**src/rtl/pixel_receive_interface_pkg.sv**
```systemverilog
// Shared constants and state encoding for the pixel receive path.
// The image geometry here is the production default; benches override it per instance.
package pixel_receive_interface_pkg;

  localparam int IMAGE_WIDTH  = 320;
  localparam int IMAGE_HEIGHT = 240;
  localparam int PIXEL_W      = 12;
  localparam int ROW_W        = 8;
  localparam int COL_W        = 9;
  localparam int ADDR_W       = 17;

  typedef enum logic [1:0] {
    IDLE = 2'd0,
    RECV = 2'd1,
    DONE = 2'd2,
    ERR  = 2'd3
  } rx_state_e;

endpackage

```
**src/rtl/pixel_receive_interface_if.sv**
```systemverilog
// Tagged pixel stream with a valid/ready handshake.
// A pixel moves only in a cycle where pixel_valid and pixel_ready are both high.
interface pixel_receive_interface_if #(
  parameter int PIXEL_W = pixel_receive_interface_pkg::PIXEL_W,
  parameter int ROW_W   = pixel_receive_interface_pkg::ROW_W,
  parameter int COL_W   = pixel_receive_interface_pkg::COL_W
);

  logic [PIXEL_W-1:0] pixel_in;
  logic [ROW_W-1:0]   pix_row;
  logic [COL_W-1:0]   pix_col;
  logic               pixel_valid;
  logic               pixel_ready;

  modport master (
    output pixel_in, pix_row, pix_col, pixel_valid,
    input  pixel_ready
  );

  modport slave (
    input  pixel_in, pix_row, pix_col, pixel_valid,
    output pixel_ready
  );

endinterface

```
**src/rtl/pixel_receive_interface_raster_position_tracker.sv**
```systemverilog
// Expected raster position and the linear frame-buffer address that walks with it.
// The address is advanced by one per accepted pixel, so no row*width multiply is needed.
module raster_position_tracker #(
  parameter int IMAGE_WIDTH  = pixel_receive_interface_pkg::IMAGE_WIDTH,
  parameter int IMAGE_HEIGHT = pixel_receive_interface_pkg::IMAGE_HEIGHT,
  parameter int ROW_W        = pixel_receive_interface_pkg::ROW_W,
  parameter int COL_W        = pixel_receive_interface_pkg::COL_W,
  parameter int ADDR_W       = pixel_receive_interface_pkg::ADDR_W
) (
  input  logic              Clock,
  input  logic              Reset_n,
  input  logic              clear,
  input  logic              inc,
  output logic [ROW_W-1:0]  exp_row,
  output logic [COL_W-1:0]  exp_col,
  output logic [ADDR_W-1:0] addr,
  output logic              last_pixel
);

  logic col_at_end;

  assign col_at_end = (exp_col == COL_W'(IMAGE_WIDTH - 1));
  assign last_pixel = col_at_end && (exp_row == ROW_W'(IMAGE_HEIGHT - 1));

  // NOTE: sequential state uses non-blocking assignments so every register
  // samples the pre-edge values regardless of statement order.
  always_ff @(posedge Clock or negedge Reset_n) begin
    if (!Reset_n) begin
      exp_row <= '0;
      exp_col <= '0;
      addr    <= '0;
    end else if (clear) begin
      exp_row <= '0;
      exp_col <= '0;
      addr    <= '0;
    end else if (inc) begin
      addr <= addr + ADDR_W'(1);
      if (col_at_end) begin
        exp_col <= '0;
        exp_row <= exp_row + ROW_W'(1);
      end else begin
        exp_col <= exp_col + COL_W'(1);
      end
    end
  end

endmodule

```
**src/rtl/pixel_receive_interface.sv**
```systemverilog
// Receives one raster-ordered frame, checks each pixel's row/col tag against the
// expected position and writes accepted pixels to the frame buffer one cycle later.
module pixel_receive_interface
  import pixel_receive_interface_pkg::*;
#(
  parameter int IMAGE_WIDTH  = pixel_receive_interface_pkg::IMAGE_WIDTH,
  parameter int IMAGE_HEIGHT = pixel_receive_interface_pkg::IMAGE_HEIGHT,
  parameter int PIXEL_W      = pixel_receive_interface_pkg::PIXEL_W,
  parameter int ROW_W        = pixel_receive_interface_pkg::ROW_W,
  parameter int COL_W        = pixel_receive_interface_pkg::COL_W,
  parameter int ADDR_W       = pixel_receive_interface_pkg::ADDR_W
) (
  input  logic                      Clock,
  input  logic                      Reset_n,
  input  logic                      start,
  pixel_receive_interface_if.slave  pix,
  output logic                      wr_en,
  output logic [ADDR_W-1:0]         wr_addr,
  output logic [PIXEL_W-1:0]        wr_data,
  output logic                      busy,
  output logic                      frame_done,
  output logic                      frame_error,
  output logic [ADDR_W-1:0]         pixel_count
);

  rx_state_e         state;
  logic              ready_q;
  logic [ROW_W-1:0]  exp_row;
  logic [COL_W-1:0]  exp_col;
  logic [ADDR_W-1:0] addr;
  logic              last_pixel;
  logic              xfer;
  logic              tags_match;
  logic              accept;
  logic              restart;

  assign pix.pixel_ready = ready_q;

  // Out-of-range tags can never equal the expected position, so they fall out as mismatches.
  assign tags_match = (pix.pix_row == exp_row) && (pix.pix_col == exp_col);
  assign xfer       = pix.pixel_valid && ready_q && (state == RECV);
  assign accept     = xfer && tags_match;
  assign restart    = start && ((state == IDLE) || (state == ERR));

  // The address counter equals the number of pixels accepted so far in this frame.
  assign pixel_count = addr;

  raster_position_tracker #(
    .IMAGE_WIDTH  (IMAGE_WIDTH),
    .IMAGE_HEIGHT (IMAGE_HEIGHT),
    .ROW_W        (ROW_W),
    .COL_W        (COL_W),
    .ADDR_W       (ADDR_W)
  ) u_tracker (
    .Clock      (Clock),
    .Reset_n    (Reset_n),
    .clear      (restart),
    .inc        (accept),
    .exp_row    (exp_row),
    .exp_col    (exp_col),
    .addr       (addr),
    .last_pixel (last_pixel)
  );

  always_ff @(posedge Clock or negedge Reset_n) begin
    if (!Reset_n) begin
      state       <= IDLE;
      ready_q     <= 1'b0;
      wr_en       <= 1'b0;
      wr_addr     <= '0;
      wr_data     <= '0;
      busy        <= 1'b0;
      frame_done  <= 1'b0;
      frame_error <= 1'b0;
    end else begin
      wr_en      <= accept;
      frame_done <= 1'b0;
      if (accept) begin
        wr_addr <= addr;
        wr_data <= pix.pixel_in;
      end

      case (state)
        IDLE, ERR: begin
          if (start) begin
            state       <= RECV;
            ready_q     <= 1'b1;
            busy        <= 1'b1;
            frame_error <= 1'b0;
          end
        end
        RECV: begin
          if (xfer && !tags_match) begin
            state       <= ERR;
            ready_q     <= 1'b0;
            busy        <= 1'b0;
            frame_error <= 1'b1;
          end else if (accept && last_pixel) begin
            state      <= DONE;
            ready_q    <= 1'b0;
            busy       <= 1'b0;
            frame_done <= 1'b1;
          end
        end
        DONE:    state <= IDLE;
        default: state <= IDLE;
      endcase
    end
  end

endmodule

```
**src/flat_wrapper.sv**
```systemverilog
// flat-port wrapper written by rule: the top's interface ports become plain ports
module pixel_receive_interface_flat import pixel_receive_interface_pkg::*;
#(
  parameter int IMAGE_WIDTH  = pixel_receive_interface_pkg::IMAGE_WIDTH,
  parameter int IMAGE_HEIGHT = pixel_receive_interface_pkg::IMAGE_HEIGHT,
  parameter int PIXEL_W      = pixel_receive_interface_pkg::PIXEL_W,
  parameter int ROW_W        = pixel_receive_interface_pkg::ROW_W,
  parameter int COL_W        = pixel_receive_interface_pkg::COL_W,
  parameter int ADDR_W       = pixel_receive_interface_pkg::ADDR_W
)
  (Clock, Reset_n, start, wr_en, wr_addr, wr_data, busy, frame_done, frame_error, pixel_count, pix_pixel_in, pix_pix_row, pix_pix_col, pix_pixel_valid, pix_pixel_ready);
  pixel_receive_interface_if #(.PIXEL_W(PIXEL_W), .ROW_W(ROW_W), .COL_W(COL_W)) pix_i ();
  input  logic Clock;
  input  logic Reset_n;
  input  logic start;
  output logic wr_en;
  output logic [ADDR_W-1:0] wr_addr;
  output logic [PIXEL_W-1:0] wr_data;
  output logic busy;
  output logic frame_done;
  output logic frame_error;
  output logic [ADDR_W-1:0] pixel_count;
  input wire logic [$bits(pix_i.pixel_in)-1:0] pix_pixel_in;
  input wire logic [$bits(pix_i.pix_row)-1:0] pix_pix_row;
  input wire logic [$bits(pix_i.pix_col)-1:0] pix_pix_col;
  input wire logic [$bits(pix_i.pixel_valid)-1:0] pix_pixel_valid;
  output wire logic [$bits(pix_i.pixel_ready)-1:0] pix_pixel_ready;
  assign pix_i.pixel_in = pix_pixel_in;
  assign pix_i.pix_row = pix_pix_row;
  assign pix_i.pix_col = pix_pix_col;
  assign pix_i.pixel_valid = pix_pixel_valid;
  assign pix_pixel_ready = pix_i.pixel_ready;
  pixel_receive_interface #(.IMAGE_WIDTH(IMAGE_WIDTH), .IMAGE_HEIGHT(IMAGE_HEIGHT), .PIXEL_W(PIXEL_W), .ROW_W(ROW_W), .COL_W(COL_W), .ADDR_W(ADDR_W)) u_core (.Clock(Clock), .Reset_n(Reset_n), .start(start), .pix(pix_i), .wr_en(wr_en), .wr_addr(wr_addr), .wr_data(wr_data), .busy(busy), .frame_done(frame_done), .frame_error(frame_error), .pixel_count(pixel_count));
endmodule
```
**config.mk**
```make
export PLATFORM = asap7
export DESIGN_NAME = pixel_receive_interface_flat
export DESIGN_NICKNAME = d
export VERILOG_FILES = /design/src/rtl/pixel_receive_interface_pkg.sv /design/src/rtl/pixel_receive_interface_if.sv /design/src/rtl/pixel_receive_interface_raster_position_tracker.sv /design/src/rtl/pixel_receive_interface.sv /design/src/flat_wrapper.sv
export SDC_FILE = /design/constraint.sdc
export NUM_CORES = 1
export LEC_CHECK = 0
export ABC_AREA = 1
export BUFFER_PORTS_ARGS = -buffer_cell BUFx4_ASAP7_75t_R
export CAP_MARGIN = 20
export CORE_ASPECT_RATIO = 0.7
export CORE_MARGIN = 0.75
export CORE_UTILIZATION = 25
export CORNER = TC
export CTS_CLUSTER_SIZE = 12
export DETAILED_ROUTE_END_ITERATION = 7
export GPL_TIMING_DRIVEN = 0
export HOLD_SLACK_MARGIN = 5.0
export SETUP_SLACK_MARGIN = 30.0
export SLEW_MARGIN = 20
export SYNTH_ARGS = -nofsm -noshare
export SYNTH_HDL_FRONTEND = slang
export SYNTH_SLANG_ARGS = --single-unit
```
**constraint.sdc**
```tcl
# times in ps, capacitances in fF
create_clock -name Clock -period 310 [get_ports Clock]
set_input_delay 46.5 -clock Clock [delete_from_list [all_inputs] [get_ports Clock]]
set_output_delay 46.5 -clock Clock [all_outputs]
set_load 0.5 [all_outputs]
```
==> Word-level counts from Yosys, hierarchy flattened <==
Cells that the tools add are included.
{ "totals": {"regBits": 69, "in_bits": 33, "output_inout_bits": 51, "word_cells": 64} }
{ "op_classes": {"n_addsub": 3, "n_eq_ne": 10, "n_mux": 22, "n_reduce_logical": 19} }
{ "op_table": {"columns": ["cell", "count"], "rows": [
  ["$mux 17", 2],
  ["$mux 9", 3],
  ["$mux 8", 3],
  ["$add 17x1->17 const B", 1],
  ["$add 9x1->9 const B", 1],
  ["$eq 9x9->1", 1],
  ["$eq 9x9->1 const B", 1],
  ["$add 8x1->8 const B", 1],
  ["$eq 8x8->1", 1],
  ["$eq 8x8->1 const B", 1],
  ["$logic_and 1x1->1", 8],
  ["$mux 1", 8],
  ["$mux 2", 3],
  ["$pmux 2 s3", 1],
  ["$reduce_and 3->1", 2],
  ["$reduce_bool 2->1", 3],
  ["$eq 2x2->1 const B", 2],
  ["$ne 2x2->1 const B", 2],
  ["$pmux 1 s2", 2],
  ["$reduce_and 2->1", 2],
  ["$ne 3x3->1 const B", 1],
  ["$eq 2x1->1 const B", 1],
  ["$logic_not 2->1", 1],
  ["$reduce_or 2->1", 1],
  ["other kinds (2)", 2]
]} }

==> Longest topological paths before layout <==
{ "depth": {"depth_word": 7, "ltp_mapped": 12, "depth_no_buf": 10} }

==> Cells and area by module <==
Synthesis repeated with hierarchy kept, for this count alone.
{ "unflattened": {"cells_unflattened": 457, "hier_area_um2": 63.321} }
{ "modules_own_cells": {"columns": ["module", "n_inst", "cells_per_inst", "area_each_um2"], "rows": [
  ["raster_position_tracker", 1, 250, 32.936],
  ["pixel_receive_interface", 1, 207, 30.385]
]} }

==> Worst setup path before layout <==
OpenSTA, ideal clock, no wires.
{ "synth_path": {"path_type": "register -> register", "start": "reg u_core.u_tracker.exp_col[0]", "end": "reg u_core.u_tracker.addr[9]", "setup_time_ps": 28.6, "arrival_time_ps": 282.8, "t_required_ps": 281.4, "setup_slack_ps": -1.5, "path_stages_with_launch": 11, "n_path_buf": 2, "period_less_slack_ps": 311.5, "path_cell_list": "DFFASRHQNx1 -> XOR2x2 -> NAND3x1 -> INVx1 -> NAND2x1 -> NOR3x2 -> NAND2x2 -> BUFx4f -> BUFx4f -> OR3x1 -> OAI21x1"} }
{ "synth_via": {"elab_chain_cells": 4} }
{ "synth_lines": {"columns": ["element", "line_no", "text"], "rows": [
  ["start, declared", "pixel_receive_interface_raster_position_tracker.sv:15", "output logic [COL_W-1:0] exp_col,"],
  ["start signal, assigned", "pixel_receive_interface_raster_position_tracker.sv:42", "exp_col <= exp_col + COL_W'(1);"],
  ["$eq 9x9->1", "pixel_receive_interface.sv:40", "assign tags_match = (pix.pix_row == exp_row) && (pix.pix_col == exp_col);"],
  ["$logic_and 1x1->1", "pixel_receive_interface.sv:40", null],
  ["$logic_and 1x1->1", "pixel_receive_interface.sv:42", "assign accept = xfer && tags_match;"],
  ["$reduce_bool 2->1 (no source line)", null, null],
  ["end signal, assigned", "pixel_receive_interface_raster_position_tracker.sv:37", "addr <= addr + ADDR_W'(1);"],
  ["end, declared", "pixel_receive_interface_raster_position_tracker.sv:16", "output logic [ADDR_W-1:0] addr,"]
]} }
No other way between the ends.
A chain may end at the register's enable or synchronous reset.

==> Worst setup path in the final report <==
{ "layout_path": {"start": "reg u_core.u_tracker.exp_col[0]", "end": "reg u_core.u_tracker.exp_col[4]"} }
{ "layout_via": {"elab_chain_cells": 4} }
{ "layout_lines": {"columns": ["element", "line_no"], "rows": [
  ["$add 9x1->9 (tied with other cells)", "pixel_receive_interface_raster_position_tracker.sv:42"],
  ["$mux 9 / $logic_and 1x1->1 (equally long branches)", "pixel_receive_interface_raster_position_tracker.sv:38, pixel_receive_interface.sv:40"],
  ["$mux 9 / $logic_and 1x1->1 (equally long branches)", "pixel_receive_interface_raster_position_tracker.sv:36, pixel_receive_interface.sv:42"],
  ["$mux 9 / $reduce_bool 2->1 (equally long branches)", null]
]} }
Parallel ways exist; a longest one is shown, timed or not. The select of a mux whose other input is x is not followed.

==> flow_metrics.env <==
export IMPL_critical_path_depth=10
export IMPL_clock_skew_final_ps=4.79
export IMPL_cts_clk_slew_worst_paths_ps=24
export IMPL_yosysTopAreaCell="DFFASRHQNx1"
export IMPL_start_util_pct=25.4
export IMPL_cts_tree="done"
export IMPL_violations="negative setup slack"
export IMPL_dp_cells=733
export IMPL_p_per_area_nw_per_um2=8810
export IMPL_drtIter0Drc=133
export IMPL_cp_max_fo=10
export IMPL_grt_total_usage_pct=6.25
export IMPL_arrival_ps=365
export IMPL_final_common_cell="BUFx4"
export IMPL_path_delay_family="simple AND/OR/NAND/NOR gates"
export IMPL_die_y_um=15.2
export IMPL_wl_per_cell_um=1.99
export IMPL_intPower_uw=471
export IMPL_p_sw_share_pct=40.4
export IMPL_hold_viol_final=0
export IMPL_layout_common_cells="BUFx4, INVx1, DFFASRHQNx1, TIEHIx1, NOR2x1"
export IMPL_hp_class="input pin to asynchronous set/reset pin"
export IMPL_fin_tns_setup_ps=-127
export IMPL_drtPass1Iterations=3
export IMPL_synth_ff_type="DFFASRHQNx1"
export IMPL_max_cap_violations=0
export IMPL_status="complete, but fails checks"
export IMPL_leakagePower_uw=0.0850
export IMPL_antenna_cells=0
export IMPL_critPathLaunchType="flop"
export IMPL_clock_sinks=69
export IMPL_ys_types=39
export IMPL_worst_setup_path_type="flop to flop"
export IMPL_worstPathCellList="XOR2x2, NAND3x1, INVx1, NAND2x1, NOR3x2, NAND2x2, NAND2x2, BUFx12f, BUFx12f, OAI21x1"
export IMPL_numCtsBuffers=9
export IMPL_power_switching_uw=319
export IMPL_endpoint_kind="flop"
export IMPL_cp_startpoint="u_core.u_tracker.exp_col[0]"
export IMPL_grt_ovfl_total=0
export IMPL_hold_slack_ps=10.2
export IMPL_grt_pass1_vias=4405
export IMPL_p_total_uw=789
export IMPL_slowest_stage="DFFASRHQNx1"
export IMPL_clk_path_buf_depth=2
export IMPL_yosysTopAreaCellShare_pct=39.2
export IMPL_power_frac_comb_pct=45.2
export IMPL_drv_slew=0
export IMPL_r2r_start="u_core.u_tracker.exp_col[0]"
export IMPL_remaining_drc_errors=0
export IMPL_cp_slowest_stage_delay_ps=73
export IMPL_synthesis_instances=482
export IMPL_num_vias=4984
export IMPL_layout_cells_non_filler=799
export IMPL_viasPerCell=6.24
export IMPL_max_slew_margin_rel_pct=41.8
export IMPL_rows=50
export IMPL_rsz0062_at_grt="true"
export IMPL_grt_max_degree=70
export IMPL_avgSynthCellArea_um2=0.139
export IMPL_ios=84
export IMPL_drive_gt1_share_pct=40.1
export IMPL_core_area_um2=263
export IMPL_fin_ws_ps=-9.19
export IMPL_yosys_top_cells_area="DFFASRHQNx1, NOR2x1, XOR2x2"
export IMPL_rr_worst_depth=10
export IMPL_setup_viol=27
export IMPL_grt_pass1_wl_um=2420
export IMPL_max_slew_worst_pin_slew_ps=186
export IMPL_nets=727
export IMPL_timing_final_crit_share_pct=103
export IMPL_seqPwrFrac_pct=32.2
export IMPL_max_freq_ghz=3.13
export IMPL_dp_hpwl_um=1110
export IMPL_path_buf_inv=3
export IMPL_clk_latency_ps=65
export IMPL_ant_nets=0
export IMPL_cts_root_buf="BUFx4"
export IMPL_pwr_share_clk_pct=22.6
export IMPL_drt_total_wl_um=1590
export IMPL_die_w_um=21.0
export IMPL_ir_drop_uv=2480
export IMPL_min_period_ps=319
export IMPL_gp_congestion=0.539
export IMPL_io_buffers=83
export IMPL_h_tree_depth=3
export IMPL_syn2layout_area_growth_pct=34.2
export IMPL_ys_ff_latch=69
export IMPL_synthArstFlopShare_pct=100
export IMPL_synth_area_um2=66.8
export IMPL_worstPathRequired_ps=356
export IMPL_ys_warn_count=1
export IMPL_dieArea_um2=319
export IMPL_ys_seq_area_share_pct=39.2
-- power by group through the flow --
| stage | logic, uW | clock network [uW] | registers [uW] |
|---|---|---|---|
| after floorplan | 252 | 0 | 257 |
| after global placement | 331 | 0 | 260 |
| after detailed placement | 332 | 0 | 261 |
| after CTS | 351 | 183 | 253 |
| after global routing | 374 | 192 | 255 |
| final | 357 | 178 | 254 |
-- synth_stat cells (all sizes together) (2+ instances only) --
| library cell | n |
|---|---|
| AND2 | 11 |
| AND3 | 9 |
| AND4 | 3 |
| AO21 | 45 |
| AO22 | 4 |
| AOI21 | 6 |
| AOI211 | 2 |
| AOI22 | 2 |
| BUF | 24 |
| DFFASRHQN | 69 |
| INV | 79 |
| NAND2 | 36 |
| NAND3 | 6 |
| NOR2 | 69 |
| NOR3 | 4 |
| OA211 | 2 |
| OAI21 | 32 |
| OAI22 | 2 |
| OR3 | 22 |
| OR4 | 7 |
| XNOR2 | 13 |
| XOR2 | 31 |
-- logic make-up (layout without fill, tap and decap cells) --
logic type | Yosys count | count (layout) | synth area share (%)
other cells | 1 | 69 | 0.0655
compound gates | 97 | 97 | 15.7
xor+xnor | 44 | 44 | 10.6
flops | 69 | 69 | 39.2
buf+inv | 103 | 250 | 9.63
simple gates | 168 | 170 | 24.8
-- final timing paths --
check | end | slack, ps
max | u_core.u_tracker.exp_col[4] | -9
min | u_core.u_tracker.exp_row[1] | 10
max reg2reg | u_core.u_tracker.exp_col[4] | -9
min reg2reg | u_core.u_tracker.addr[10] | 56
max in group asynchronous | u_core.wr_data[11] | 251
min in group Clock | u_core.u_tracker.exp_row[0] | 13
-- area by class of cell --
class | count | area [um2]
clock buffers | 13 | 1.31
flip-flops and latches | 69 | 26.2
tie cells | 69 | 3.02
plain buffers | 24 | 3.44
fillers | 1266 | 174
multi-input cells | 311 | 36.1
clock inverters | 3 | 0.248
repair buffers | 131 | 12.8
well taps | 100 | 2.92
inverters | 79 | 3.59
-- repair_timing --
item,in CTS,in global routing
hold buffers,12,0
pin swaps,18,12
hold endpoints to repair,12,0
setup endpoints to repair,66,66
setup buffers,24,6
resized for setup,17,25
gates cloned,4,4
-- through the flow --
step / area [um2] / setup WS [ps] / util (%)
floorplan: 70.4 / 5.19 / -
global placement: 81.8 / -22.8 / 31.1
detailed placement: 81.8 / -22.5 / 31.1
CTS: 87.7 / -1.09 / 33.3
global route: 89.6 / -14.4 / 34.1
finish: 89.6 / -9.19 / 34.1
-- routing by layer --
metal | up-vias | track usage (%) | wire [um]
M7 | - | 0 | 0
M1 | 1867 | - | -
M6 | 0 | 0 | 0
M5 | 0 | 1.33 | 38
M3 | 269 | 9.54 | 621
M4 | 49 | 3.07 | 158
M2 | 2799 | 17.1 | 775
-- sequential cells by signal (all words and copies together) (netlist names), 2 cells and up --
name	cells
u_core.u_tracker.addr	17
u_core.u_tracker.exp_row	8
u_core.state	2
u_core.wr_data	12
u_core.u_tracker.exp_col	9
u_core.wr_addr	17
No activity file was read; power rests on OpenSTA's default activity.
